[config.mk]
export PLATFORM = asap7
export DESIGN_NAME = grain_keystream_gen
export DESIGN_NICKNAME = d
export VERILOG_FILES = /design/src/rtl/grain_keystream_gen.sv
export SDC_FILE = /design/constraint.sdc
export NUM_CORES = 1
export LEC_CHECK = 0
export BUFFER_PORTS_ARGS = -buffer_cell BUFx2_ASAP7_75t_R
export CELL_PAD_IN_SITES_DETAIL_PLACEMENT = 0
export CELL_PAD_IN_SITES_GLOBAL_PLACEMENT = 2
export CORE_MARGIN = 1
export CORE_UTILIZATION = 40
export CORNER = TC
export CTS_CLUSTER_DIAMETER = 15
export DETAILED_ROUTE_END_ITERATION = 10
export PLACE_DENSITY = 0.88
export SLEW_MARGIN = 5
export SYNTH_ARGS = -nofsm -noshare
export SYNTH_HDL_FRONTEND = slang
export SYNTH_SLANG_ARGS = --single-unit
[constraint.sdc]
# times in ps, capacitances in fF
create_clock -name Clk -period 360 [get_ports Clk]
set_input_delay 36 -clock Clk [delete_from_list [all_inputs] [get_ports Clk]]
set_output_delay 36 -clock Clk [all_outputs]
set_load 1 [all_outputs]
[src/rtl/grain_keystream_gen.sv]
// Grain-style keystream generator: one LFSR and one NFSR with parameterised taps,
// an optional initialisation phase, and MSB-first packing into OUT_W-bit words.
module grain_keystream_gen #(
    parameter int              L_W         = 80,
    parameter int              N_W         = 24,
    parameter logic [L_W-1:0]  LF_MASK     = (80'd1 << 0) | (80'd1 << 13) | (80'd1 << 23) |
                                             (80'd1 << 38) | (80'd1 << 51) | (80'd1 << 62),
    parameter logic [N_W-1:0]  NF_MASK     = (24'd1 << 0) | (24'd1 << 5) | (24'd1 << 9) |
                                             (24'd1 << 14) | (24'd1 << 20),
    parameter int              NA          = 3,
    parameter int              NB          = 17,
    parameter logic [L_W-1:0]  ZL_MASK     = (80'd1 << 0) | (80'd1 << 25) | (80'd1 << 64),
    parameter logic [N_W-1:0]  ZN_MASK     = (24'd1 << 1) | (24'd1 << 10) | (24'd1 << 22),
    parameter int              ZA          = 46,
    parameter int              ZB          = 12,
    parameter int              INIT_ROUNDS = 160,
    parameter int              OUT_W       = 8
) (
    input  logic             Clk,
    input  logic             reset,
    input  logic             start,
    input  logic             skip_init,
    input  logic [L_W-1:0]   SEED_l,
    input  logic [N_W-1:0]   SEED_n,
    output logic             busy,
    output logic             running,
    output logic             ks_bit,
    output logic             ks_bit_valid,
    output logic [OUT_W-1:0] out_word,
    output logic             out_valid,
    input  logic             out_ready
);

    localparam int CW = (OUT_W > 1) ? $clog2(OUT_W) : 1;
    localparam int RW = (INIT_ROUNDS > 1) ? $clog2(INIT_ROUNDS) : 1;

    typedef enum logic [1:0] {S_IDLE, S_INIT, S_RUN} state_e;

    state_e           state_q, state_d;
    logic [L_W-1:0]   l_q, l_d;
    logic [N_W-1:0]   n_q, n_d;
    logic [RW-1:0]    rnd_q, rnd_d;
    logic [CW-1:0]    bit_cnt_q, bit_cnt_d;
    logic [OUT_W-1:0] col_q, col_d;
    logic [OUT_W-1:0] out_word_q, out_word_d;
    logic             out_valid_q, out_valid_d;

    logic             z, lf, nf, init_fb, stall, run_step, word_done;
    logic [OUT_W-1:0] word_next;

    // Step function on registered state; in INIT the output bit is folded back in.
    assign z       = (^(l_q & ZL_MASK)) ^ (^(n_q & ZN_MASK)) ^ (l_q[ZA] & n_q[ZB]);
    assign init_fb = (state_q == S_INIT) & z;
    assign lf      = (^(l_q & LF_MASK)) ^ init_fb;
    assign nf      = (^(n_q & NF_MASK)) ^ l_q[0] ^ (n_q[NA] & n_q[NB]) ^ init_fb;

    // Only the bit that would complete a word can be blocked by a full output register.
    assign stall     = out_valid_q && !out_ready && (bit_cnt_q == CW'(OUT_W - 1));
    assign run_step  = (state_q == S_RUN) && !stall && !start;
    assign word_done = bit_cnt_q == CW'(OUT_W - 1);
    assign word_next = OUT_W'({col_q, z});

    always_comb begin
        state_d     = state_q;
        l_d         = l_q;
        n_d         = n_q;
        rnd_d       = rnd_q;
        bit_cnt_d   = bit_cnt_q;
        col_d       = col_q;
        out_word_d  = out_word_q;
        out_valid_d = out_valid_q;
        if (start) begin
            // Reload from any state; a pending word and partial collector are discarded.
            l_d         = SEED_l;
            n_d         = SEED_n;
            bit_cnt_d   = '0;
            col_d       = '0;
            out_valid_d = 1'b0;
            rnd_d       = RW'(INIT_ROUNDS - 1);
            state_d     = skip_init ? S_RUN : S_INIT;
        end else begin
            case (state_q)
                S_INIT: begin
                    l_d = {lf, l_q[L_W-1:1]};
                    n_d = {nf, n_q[N_W-1:1]};
                    if (rnd_q == '0) state_d = S_RUN;
                    else             rnd_d   = rnd_q - RW'(1);
                end
                S_RUN: begin
                    if (out_valid_q && out_ready) out_valid_d = 1'b0;
                    if (run_step) begin
                        l_d   = {lf, l_q[L_W-1:1]};
                        n_d   = {nf, n_q[N_W-1:1]};
                        col_d = word_next;
                        if (word_done) begin
                            out_word_d  = word_next;
                            out_valid_d = 1'b1;
                            bit_cnt_d   = '0;
                        end else begin
                            bit_cnt_d = bit_cnt_q + CW'(1);
                        end
                    end
                end
                default: ;
            endcase
        end
    end

    always_ff @(posedge Clk or negedge reset) begin
        if (!reset) begin
            state_q     <= S_IDLE;
            l_q         <= '0;
            n_q         <= '0;
            rnd_q       <= '0;
            bit_cnt_q   <= '0;
            col_q       <= '0;
            out_word_q  <= '0;
            out_valid_q <= 1'b0;
        end else begin
            state_q     <= state_d;
            l_q         <= l_d;
            n_q         <= n_d;
            rnd_q       <= rnd_d;
            bit_cnt_q   <= bit_cnt_d;
            col_q       <= col_d;
            out_word_q  <= out_word_d;
            out_valid_q <= out_valid_d;
        end
    end

    assign busy         = (state_q == S_INIT);
    assign running      = (state_q == S_RUN);
    assign ks_bit_valid = run_step;
    assign ks_bit       = run_step & z;
    assign out_word     = out_word_q;
    assign out_valid    = out_valid_q;

endmodule

==> results of run 1 <==
==> stage by stage <==
step / util [%] / worst slack, ps / power, W / setup TNS (ps)
final: 52.95 / -0.02853 / 0.001311 / -0.02853
after global routing: 52.95 / -12.65 / 0.001353 / -12.65
after CTS: 52.82 / -10.26 / 0.001313 / -10.26
after detailed placement: 47.09 / 34.98 / 0.0008270 / 0
after global placement: 47.09 / 36.45 / 0.0008247 / 0
after floorplan: - / 49.66 / 0.0007664 / 0
==> worst min-delay path by stage <==
stage                     startpoint            to  slack (ps)  depth (start not counted)
after floorplan                reset  bit_cnt_q[0]          15                          0
after global placement         start     out_valid          54                          2
after detailed placement       start     out_valid          54                          2
after CTS                 SEED_n[23]       n_q[23]         0.3                          3
after global routing       SEED_n[7]        n_q[7]           1                          5
final                     SEED_l[58]       l_q[58]           7                          5
==> cells in the mapped netlist, drive strengths merged <==
| cell | instances | share of area [%] |
|---|---|---|
| OAI22 | 7 | 1.0 |
| INV | 18 | 0.78 |
| OR3 | 6 | 0.52 |
| NAND3 | 2 | 0.58 |
| TIEHI | 1 | 0.043 |
| OR2 | 2 | 0.20 |
| OA21 | 9 | 0.91 |
| AOI22 | 1 | 0.14 |
| OAI21 | 2 | 0.23 |
| AOI21 | 103 | 12 |
| AND5 | 2 | 0.23 |
| NOR2 | 8 | 0.75 |
| AND2 | 4 | 0.35 |
| OA211 | 103 | 12 |
| OR5 | 1 | 0.12 |
| AND3 | 5 | 0.43 |
| AO22 | 1 | 0.13 |
| NAND2 | 121 | 11 |
| BUF | 50 | 4.3 |
| NOR3 | 1 | 0.16 |
| AO21 | 6 | 0.52 |
| XNOR2 | 16 | 2.5 |
| XOR2 | 8 | 1.3 |
| DFFASRHQN | 133 | 50 |
| AND4 | 4 | 0.40 |
==> worst max-delay path: cells and delay by family, from the launching register on <==
kind	cells	cell delay, ps
flip-flops	1	65
buffers and inverters	1	20
AND/OR/NAND/NOR	1	12
XOR/XNOR	4	143
==> cells by family (layout without fill, tap and decap cells) <==
kind of cell / Yosys count / in the layout / synth area share [%]
AND/OR/NAND/NOR: 156 / 156 / 14.25
AO/OA/AOI/OAI: 232 / 232 / 26.79
other: 1 / 133 / 0.04339
XOR/XNOR: 24 / 24 / 3.818
buffers and inverters: 68 / 311 / 5.091
flip-flops: 133 / 133 / 50.01
==> metal layers <==
metal	routed length, microns	track usage (%)
M2	815	19.08
M3	996	15.08
M4	157	2.374
M5	78	2.731
M6	0	0
M7	0	0
==> final cells by class <==
type	instances	area, sq um	area share [%]
Sequential cell	133	50.42	38.43
Tie cell	133	5.817	4.434
Timing Repair Buffer	261	20.15	15.36
Clock inverter	11	1.283	0.9779
Inverter	18	0.7873	0.6001
Tap cell	116	3.383	2.578
Multi-Input combinational cell	412	45.21	34.46
Clock buffer	21	4.155	3.167
==> placed cells by master, fill, tap and decap left out, drive strengths merged <==
cell type,n
AND4,4
OR3,6
AND5,2
AO22,1
CKINVDC,1
OAI22,7
AOI22,1
OA211,103
AOI21,103
DFFASRHQN,133
BUF,282
INV,28
OR5,1
AND2,4
NOR2,8
XNOR2,16
AND3,5
OA21,9
NAND3,2
NAND2,121
OR2,2
XOR2,8
TIEHI,133
AO21,6
NOR3,1
OAI21,2
==> state kept, by name, summed over array words and instances (netlist names) <==
signal     flops
col_q          7
state_q        2
rnd_q          8
l_q           80
n_q           24
out_valid      1
out_word       8
bit_cnt_q      3
==> power by group through the flow <==
| stage | Sequential, W | Clock, W | Combinational [W] |
|---|---|---|---|
| final | 0.000512 | 0.000453 | 0.000346 |
| after floorplan | 0.000511 | 0 | 0.000256 |
| after global routing | 0.000516 | 0.000472 | 0.000365 |
| after detailed placement | 0.000520 | 0 | 0.000307 |
| after global placement | 0.000521 | 0 | 0.000304 |
| after CTS | 0.000513 | 0.000457 | 0.000343 |
==> timing repair <==
item | in CTS | in global routing
hold buffers | 114 | 1
setup endpoints to repair | 2 | 1
resized for setup | 1 | 0
pin swaps | 4 | 0
setup buffers | 5 | 3
endpoints found under the hold margin | 158 | 1
==> flow_metrics.tcl, run 1 <==
set metrics [dict create \
    status "finished with violations" \
    failed_checks "negative setup slack" \
    r2r_slack_ps 24 \
    grt_pass1_vias 6852 \
    rsz0062_at_grt "true" \
    root_buffer "BUFx4" \
    antennaDiodeCount 0 \
    ys_seq_area_share_pct 50.01 \
    critPathSlowestCell "DFFASRHQNx1" \
    setup_viol 1 \
    drive_above_1_share_pct 44.29 \
    place_congestion 0.5291 \
    netlist_instances 614 \
    fillCellCount 1309 \
    pwr_density_cell_mw_per_mm2 9989 \
    critical-path-max-stage-delay_ps 65 \
    top_level_ports 122 \
    syn_area_per_cell_sq_um 0.1642 \
    maxSlewHeadroom_pct 28.24 \
    grt_usage_pct 7.951 \
    seqPwrFrac_pct 39.0 \
    path_cells "XOR2x2 > XNOR2x2 > XNOR2x2 > XOR2x2 > NOR2x1 > BUFx3" \
    ys_seq_elements 133 \
    htreeDepth 4 \
    critPathMaxFanout 2 \
    drt-vias-per-instance 6.658 \
    ys_warn_count 1 \
    clk_pin_slew_worst_paths_ps 17 \
    cp_data_required_time_ps 324 \
    fmax_mhz 2778 \
    avgRoutedWirePerCell_microns 1.853 \
    rows 58 \
    dp.cells 950 \
    hp-class "input pin to flop" \
    cts_tree "built" \
    route.detailed.drc 0 \
    endpoint "ks_bit" \
    worst_ep_arrival_time_ps 324 \
    synth_cell_type_count 31 \
    grt_max_degree 89 \
    r2r_cells 7 \
    worst_setup_path_end_kind "output pin" \
    power_frac_comb_pct 26.4 \
    drv_slew 0 \
    placed_cell_area_sq_um 116.7 \
    cts_buffer_depth 2 \
    switching_share_pct 31.99 \
    p_switching_w 0.0004193 \
    initial_core_util_pct 40.68 \
    finalCritPeriodShare_pct 100.0 \
    portBuffers 121 \
    drtIter0Drc 210 \
    synthToLayoutAreaGrowth_pct 30.16 \
    worstSetupPathType "flop to output pin" \
    clock_latency_ps 85 \
    finalInstanceArea_sq_um 131.2 \
    firstDrtPassIters 4 \
    hold_ws_ps 6.550 \
    overflow 0 \
    power_leakage_nw 85.86 \
    timing.rr.start "bit_cnt_q[1]" \
    hold_viol_final 0 \
    drt_wl_total_microns 2048 \
    die-area_sq_um 319.5 \
    max_cap_viol_count 0 \
    fin_nets 1085 \
    r2r-end "l_q[14]" \
    skew_ps 5.980 \
    ir_worst_vdd_mv 3.738 \
    cts_buffers 17 \
    hpwl_microns 1333 \
    period_minus_slack_ps 360.0 \
    grt_first_pass_wirelength_microns 3337 \
    layout.cells.non_filler 1105 \
    die_h_microns 17.87 \
    clkSinkCount 133 \
    ant_nets 0 \
    p_int_w 0.0008913 \
    layout_setup_ws_ps -0.02853 \
    cp-start-kind "flop" \
    power_frac_clock_pct 34.6 \
    die_x_microns 17.87 \
    startpoint "n_q[22]" \
    fp.coreArea_sq_um 247.8 \
    num_vias 7357 \
    synth_area_sq_um 100.8 \
    tightest_slew_ps 229.6 \
]
No activity file was read; power rests on OpenSTA's default activity.
==> run 2: changes to the inputs <==
--- a/config.mk
+++ b/config.mk
@@ -13,6 +13,7 @@
 export CORNER = TC
 export CTS_CLUSTER_DIAMETER = 15
 export DETAILED_ROUTE_END_ITERATION = 10
+export HOLD_SLACK_MARGIN = 3.0
 export PLACE_DENSITY = 0.88
 export SLEW_MARGIN = 5
 export SYNTH_ARGS = -nofsm -noshare
==> constraint.sdc (replaced) <==
# times in ps, capacitances in fF
create_clock -name Clk -period 350 [get_ports Clk]
set_input_delay 35 -clock Clk [delete_from_list [all_inputs] [get_ports Clk]]
set_output_delay 35 -clock Clk [all_outputs]
set_load 1 [all_outputs]
==> run 2 against run 1 <==
Compared with the run above: the flow still finishes with violations (negative setup slack); combinational power up 5.8%; setup slack worse by 15 ps; sequential share of layout area down 0.81 points; non-clock buffer count up 36; hold slack worse by 0.55 ps; largest power group unchanged; highest routed layer unchanged.
==> flow_metrics.tcl, run 2 (synthesis gave the netlist of run 1 again) <==
set metrics [dict create \
    ir_worst_vdd_mv 4.221 \
    maxSlewHeadroom_pct 45.15 \
    hold_ws_ps 6.000 \
    drv_slew 0 \
    ant_nets 0 \
    critPathBufInv 1 \
    dp.cells 952 \
    largest_reg_flops 80 \
    fp.coreArea_sq_um 247.8 \
    tightest_slew_ps 175.5 \
    die_h_microns 17.87 \
    portBuffers 121 \
    num_vias 7493 \
    setup_viol 1 \
    final_common_cell "BUFx2" \
    cts_buffer_depth 2 \
    wl_m4_microns 164 \
    die_x_microns 17.87 \
    drt-vias-per-instance 6.567 \
    crit_family "XOR/XNOR gates" \
    failed_checks "negative setup slack" \
    skew_ps 5.589 \
    cts_tree "built" \
    place_congestion 0.5313 \
    drt_wl_total_microns 2073 \
    final_util_pct 54.10 \
    layout.cells.non_filler 1141 \
    fmax_mhz 2738 \
    cp_data_required_time_ps 315 \
    pwr_density_cell_mw_per_mm2 10130 \
    die-area_sq_um 319.5 \
    final_cell_mix "265 x BUFx2, 133 x DFFASRHQNx1, 133 x TIEHIx1" \
    hold_viol_final 0 \
    highest_layer "M5" \
    wl_m3_microns 1021 \
    firstDrtPassIters 3 \
    worstSetupPathType "flop to output pin" \
    regMostFlops "l_q" \
    cp-start-kind "flop" \
    drive_above_1_share_pct 46.24 \
    period_minus_slack_ps 365.2 \
    grt_pass1_vias 6787 \
    rows 58 \
    max_cap_viol_count 0 \
    root_buffer "BUFx4" \
    grt_usage_pct 7.896 \
    reg_top3 "l_q: 80 flops, n_q: 24 flops" \
    fillCellCount 1325 \
    clock_latency_ps 85 \
    worst_setup_path_end_kind "output pin" \
    top_level_ports 122 \
    grt_max_degree 109 \
    initial_core_util_pct 40.68 \
    status "finished with violations" \
    clk_pin_slew_worst_paths_ps 17 \
    critPathSlowestCell "DFFASRHQNx1" \
    fin_nets 1121 \
    htreeDepth 4 \
    avgRoutedWirePerCell_microns 1.817 \
    critical-path-max-stage-delay_ps 69 \
    grt_first_pass_wirelength_microns 3304 \
    power_leakage_nw 89.44 \
    clkSinkCount 133 \
    tns_ps -15.18 \
    worst_ep_arrival_time_ps 330 \
    path_cells "XOR2x2 > XNOR2x2 > XNOR2x2 > XOR2x2 > NOR2x1 > BUFx3" \
    hpwl_microns 1345 \
    overflow 0 \
    drtIter0Drc 188 \
    rsz0062_at_grt "true" \
    synthToLayoutAreaGrowth_pct 32.96 \
    wl_m2_microns 810 \
    hp-class "input pin to flop" \
    antennaDiodeCount 0 \
    layout_setup_ws_ps -15.18 \
    cts_buffers 17 \
    finalCritPeriodShare_pct 104.3 \
    route.detailed.drc 0 \
    critPathMaxFanout 3 \
]
## run 2: metrics by stage
stage	setup slack (ps)	total power, W	cell area [sq um]
finish	-15.18	0.001358	134.0
global route	-27.55	0.001402	134.0
CTS	-20.31	0.001353	131.2
detailed placement	32.34	0.0008528	116.9
global placement	34.68	0.0008499	116.9
floorplan	39.66	0.0007883	106.6
## run 2: what timing repair did
item	CTS	global route
gates resized for setup	2	2
pin swaps	5	1
hold buffers	117	30
endpoints found under the setup margin	2	5
hold endpoints to repair	147	30
setup buffers	6	5
## run 2: cell type report
class | instances | area (sq um) | share of cell area [%]
flip-flops and latches | 133 | 50.42 | 37.62
multi-input cells | 412 | 45.30 | 33.80
repair buffers | 297 | 23.07 | 17.21
tie cells | 133 | 5.817 | 4.340
clock buffers | 23 | 4.476 | 3.339
well taps | 116 | 3.383 | 2.524
clock inverters | 9 | 0.7873 | 0.5874
inverters | 18 | 0.7873 | 0.5874
## run 2: per-layer routing
metal | global-route usage [%] | up-vias
M2 | 19.07 | 4207
M4 | 2.557 | 91
M6 | 0 | 0
M7 | 0 | -
M5 | 2.668 | 0
M3 | 14.76 | 375
M1 | - | 2820
## run 2: final timing paths
| path | from | endpoint | slack, ps | cells after the start |
|---|---|---|---|---|
| max | n_q[22] | ks_bit | -15 | 6 |
| min in group asynchronous | reset | rnd_q[6] | 7 | 4 |
| min reg2reg | n_q[4] | n_q[4] | 56 | 1 |
| max reg2reg | bit_cnt_q[1] | l_q[18] | 19 | 8 |
| max in group asynchronous | reset | bit_cnt_q[1] | 264 | 4 |
| min | SEED_l[57] | l_q[57] | 6 | 5 |
## run 2: worst register-to-register path: stages (launching register included)
cell and delay, ps:
DFFASRHQNx1 65, OR5x1 62, NAND3x2 19, BUFx3 26, BUFx3 24, AND3x1 35
BUFx6f 42, AOI21x1 29, BUFx2 22
## run 2: power by group
group          internal (W)  switching [W]  leakage, nW  total, W
Combinational      0.000197       0.000169         58.4  0.000366
Clock              0.000273       0.000193         7.52  0.000466
Sequential         0.000465      0.0000616         23.5  0.000527
Total              0.000935       0.000423         89.4   0.00136
==> run 3: changes to the inputs <==
--- a/config.mk
+++ b/config.mk
@@ -15,6 +15,7 @@
 export DETAILED_ROUTE_END_ITERATION = 10
 export HOLD_SLACK_MARGIN = 3.0
 export PLACE_DENSITY = 0.88
+export RECOVER_POWER = 25
 export SLEW_MARGIN = 5
 export SYNTH_ARGS = -nofsm -noshare
 export SYNTH_HDL_FRONTEND = slang
==> run 3 against run 2 <==
Compared with the run above: the run still ends with negative setup slack unresolved; flip-flop and latch count unchanged; clock-buffer cell count unchanged; combinational power hardly changed; clock power about the same; register-to-register slack is essentially flat; first-iteration DRC count unchanged; fmax hardly changed; design area shrank 0.15%; clock skew unchanged; power is essentially flat; critical path type unchanged; critical endpoint unchanged; highest routed layer unchanged.
==> flow_metrics.tcl, run 3 (synthesis gave the netlist of run 1 again) <==
set metrics [dict create \
    status "finished with violations" \
    failed_checks "negative setup slack" \
    ir_worst_vdd_mv 4.219 \
    layout_setup_ws_ps -15.20 \
    pwr_density_cell_mw_per_mm2 10140 \
    multi_input_area_sq_um 45.30 \
    die_x_microns 17.87 \
    reg_top3 "l_q: 80 flops, n_q: 24 flops" \
    setup_viol 1 \
    synthToLayoutAreaGrowth_pct 32.76 \
    root_buffer "BUFx4" \
    grt_usage_pct 7.896 \
    final_cell_mix "267 x BUFx2, 133 x DFFASRHQNx1, 133 x TIEHIx1" \
    grt_pass1_vias 6787 \
    skew_ps 5.589 \
    drtIter0Drc 188 \
    cts_tree "built" \
    overflow 0 \
    die_h_microns 17.87 \
    hold_ws_ps 6.002 \
    drt_wl_total_microns 2074 \
    tightest_slew_ps 253.3 \
    hpwl_microns 1345 \
    critPathSlowestCell "DFFASRHQNx1" \
    timing.rr.start "bit_cnt_q[1]" \
    cp_data_required_time_ps 315 \
    fillCellCount 1326 \
    place_congestion 0.5313 \
    top_level_ports 122 \
    portBuffers 121 \
    fmax_mhz 2738 \
    final-seq-area_sq_um 50.42 \
    regMostFlops "l_q" \
    r2r_cells 8 \
    clock_latency_ps 85 \
    fp.coreArea_sq_um 247.8 \
    tns_ps -15.20 \
    grt_first_pass_wirelength_microns 3304 \
    final_common_cell "BUFx2" \
    worstSetupPathType "flop to output pin" \
    initial_core_util_pct 40.68 \
    largest_reg_flops 80 \
    critPathBufInv 1 \
    route.detailed.drc 0 \
    crit_family "XOR/XNOR gates" \
    maxSlewHeadroom_pct 20.84 \
    htreeDepth 4 \
    r2r_slack_ps 19 \
    avgRoutedWirePerCell_microns 1.818 \
    clkSinkCount 133 \
    placed_cell_area_sq_um 116.9 \
    grt_max_degree 109 \
    cts_buffers 17 \
    cts_buffer_depth 2 \
    path_cells "XOR2x2 > XNOR2x2 > XNOR2x2 > XOR2x2 > NOR2x1 > BUFx3" \
    whs_endpoint "l_q[57]" \
    drt-vias-per-instance 6.569 \
    die-area_sq_um 319.5 \
    ant_nets 0 \
    worst_setup_path_end_kind "output pin" \
    worstHoldStart "SEED_l[57]" \
    worst_ep_arrival_time_ps 330 \
    min_path_cells 5 \
    antennaDiodeCount 0 \
    num_vias 7495 \
    r2r-end "l_q[18]" \
    hold_viol_final 0 \
    power_leakage_nw 89.06 \
    firstDrtPassIters 3 \
    critPathMaxFanout 3 \
    hp-class "input pin to flop" \
    max_cap_viol_count 0 \
    drive_above_1_share_pct 46.24 \
    fin_nets 1121 \
    rows 58 \
    finalInstanceArea_sq_um 133.8 \
    drv_slew 0 \
    clk_pin_slew_worst_paths_ps 17 \
    cp-start-kind "flop" \
    critical-path-max-stage-delay_ps 69 \
    period_minus_slack_ps 365.2 \
    rsz0062_at_grt "true" \
    finalCritPeriodShare_pct 104.3 \
]
-- run 3: cell types whose count changed in the layout (fill, tap and decap cells not counted) --
cell | before | now
BUFx2 | 265 | 267
BUFx6f | 9 | 8
BUFx10 | 20 | 19
-- run 3: how the worst max path moves through the flow --
stage / startpoint / endpoint / slack [ps] / depth (start not counted)
floorplan: bit_cnt_q[0] / out_word[4] / 40 / 8
global placement: bit_cnt_q[1] / l_q[19] / 35 / 6
detailed placement: bit_cnt_q[1] / l_q[26] / 32 / 6
CTS: n_q[22] / ks_bit / -20 / 6
global route: n_q[22] / ks_bit / -28 / 6
finish: n_q[22] / ks_bit / -15 / 6
-- run 3: worst reg2reg max path, stage by stage (launching register included) --
cell and delay, ps:
DFFASRHQNx1 65, OR5x1 62, NAND3x2 19, BUFx3 26, BUFx3 24, AND3x1 35, BUFx6f 42, AOI21x1 29
BUFx2 22
-- run 3: layout make-up --
type	instances	area share [%]
Clock inverter	9	0.5883
Inverter	18	0.5883
Sequential cell	133	37.67
Multi-Input combinational cell	412	33.85
Tap cell	116	2.528
Timing Repair Buffer	297	17.08
Tie cell	133	4.347
Clock buffer	23	3.345
-- run 3: where the power goes --
part | internal, W | total, W | switching, W
Combinational | 0.000196 | 0.000365 | 0.000169
Sequential | 0.000465 | 0.000527 | 0.0000616
Clock | 0.000273 | 0.000466 | 0.000193
-- run 3: per-stage QoR --
step	power, W	utilization (%)	setup WS (ps)	instances
3_3_place_gp	0.0008499	47.18	34.68	952
4_1_cts	0.001353	52.97	-20.31	1106
6_report	0.001357	54.01	-15.20	1141
3_5_place_dp	0.0008528	47.18	32.34	952
5_1_grt	0.001401	54.01	-27.55	1141
2_1_floorplan	0.0007883	-	39.66	746
-- run 3: what timing repair did --
item	in CTS	in global routing
setup buffers	6	5
setup endpoints to repair	2	5
resized for setup	2	2
hold buffers	117	30
pin swaps	5	1
hold endpoints to repair	147	30
cloned	0	0
-- run 3: routing by layer --
layer	track usage, %	up-vias	routed length [microns]
M1	-	2820	-
M6	0	0	0
M3	14.76	373	1022
M7	0	-	0
M4	2.557	91	164
M5	2.668	0	76
M2	19.07	4211	811
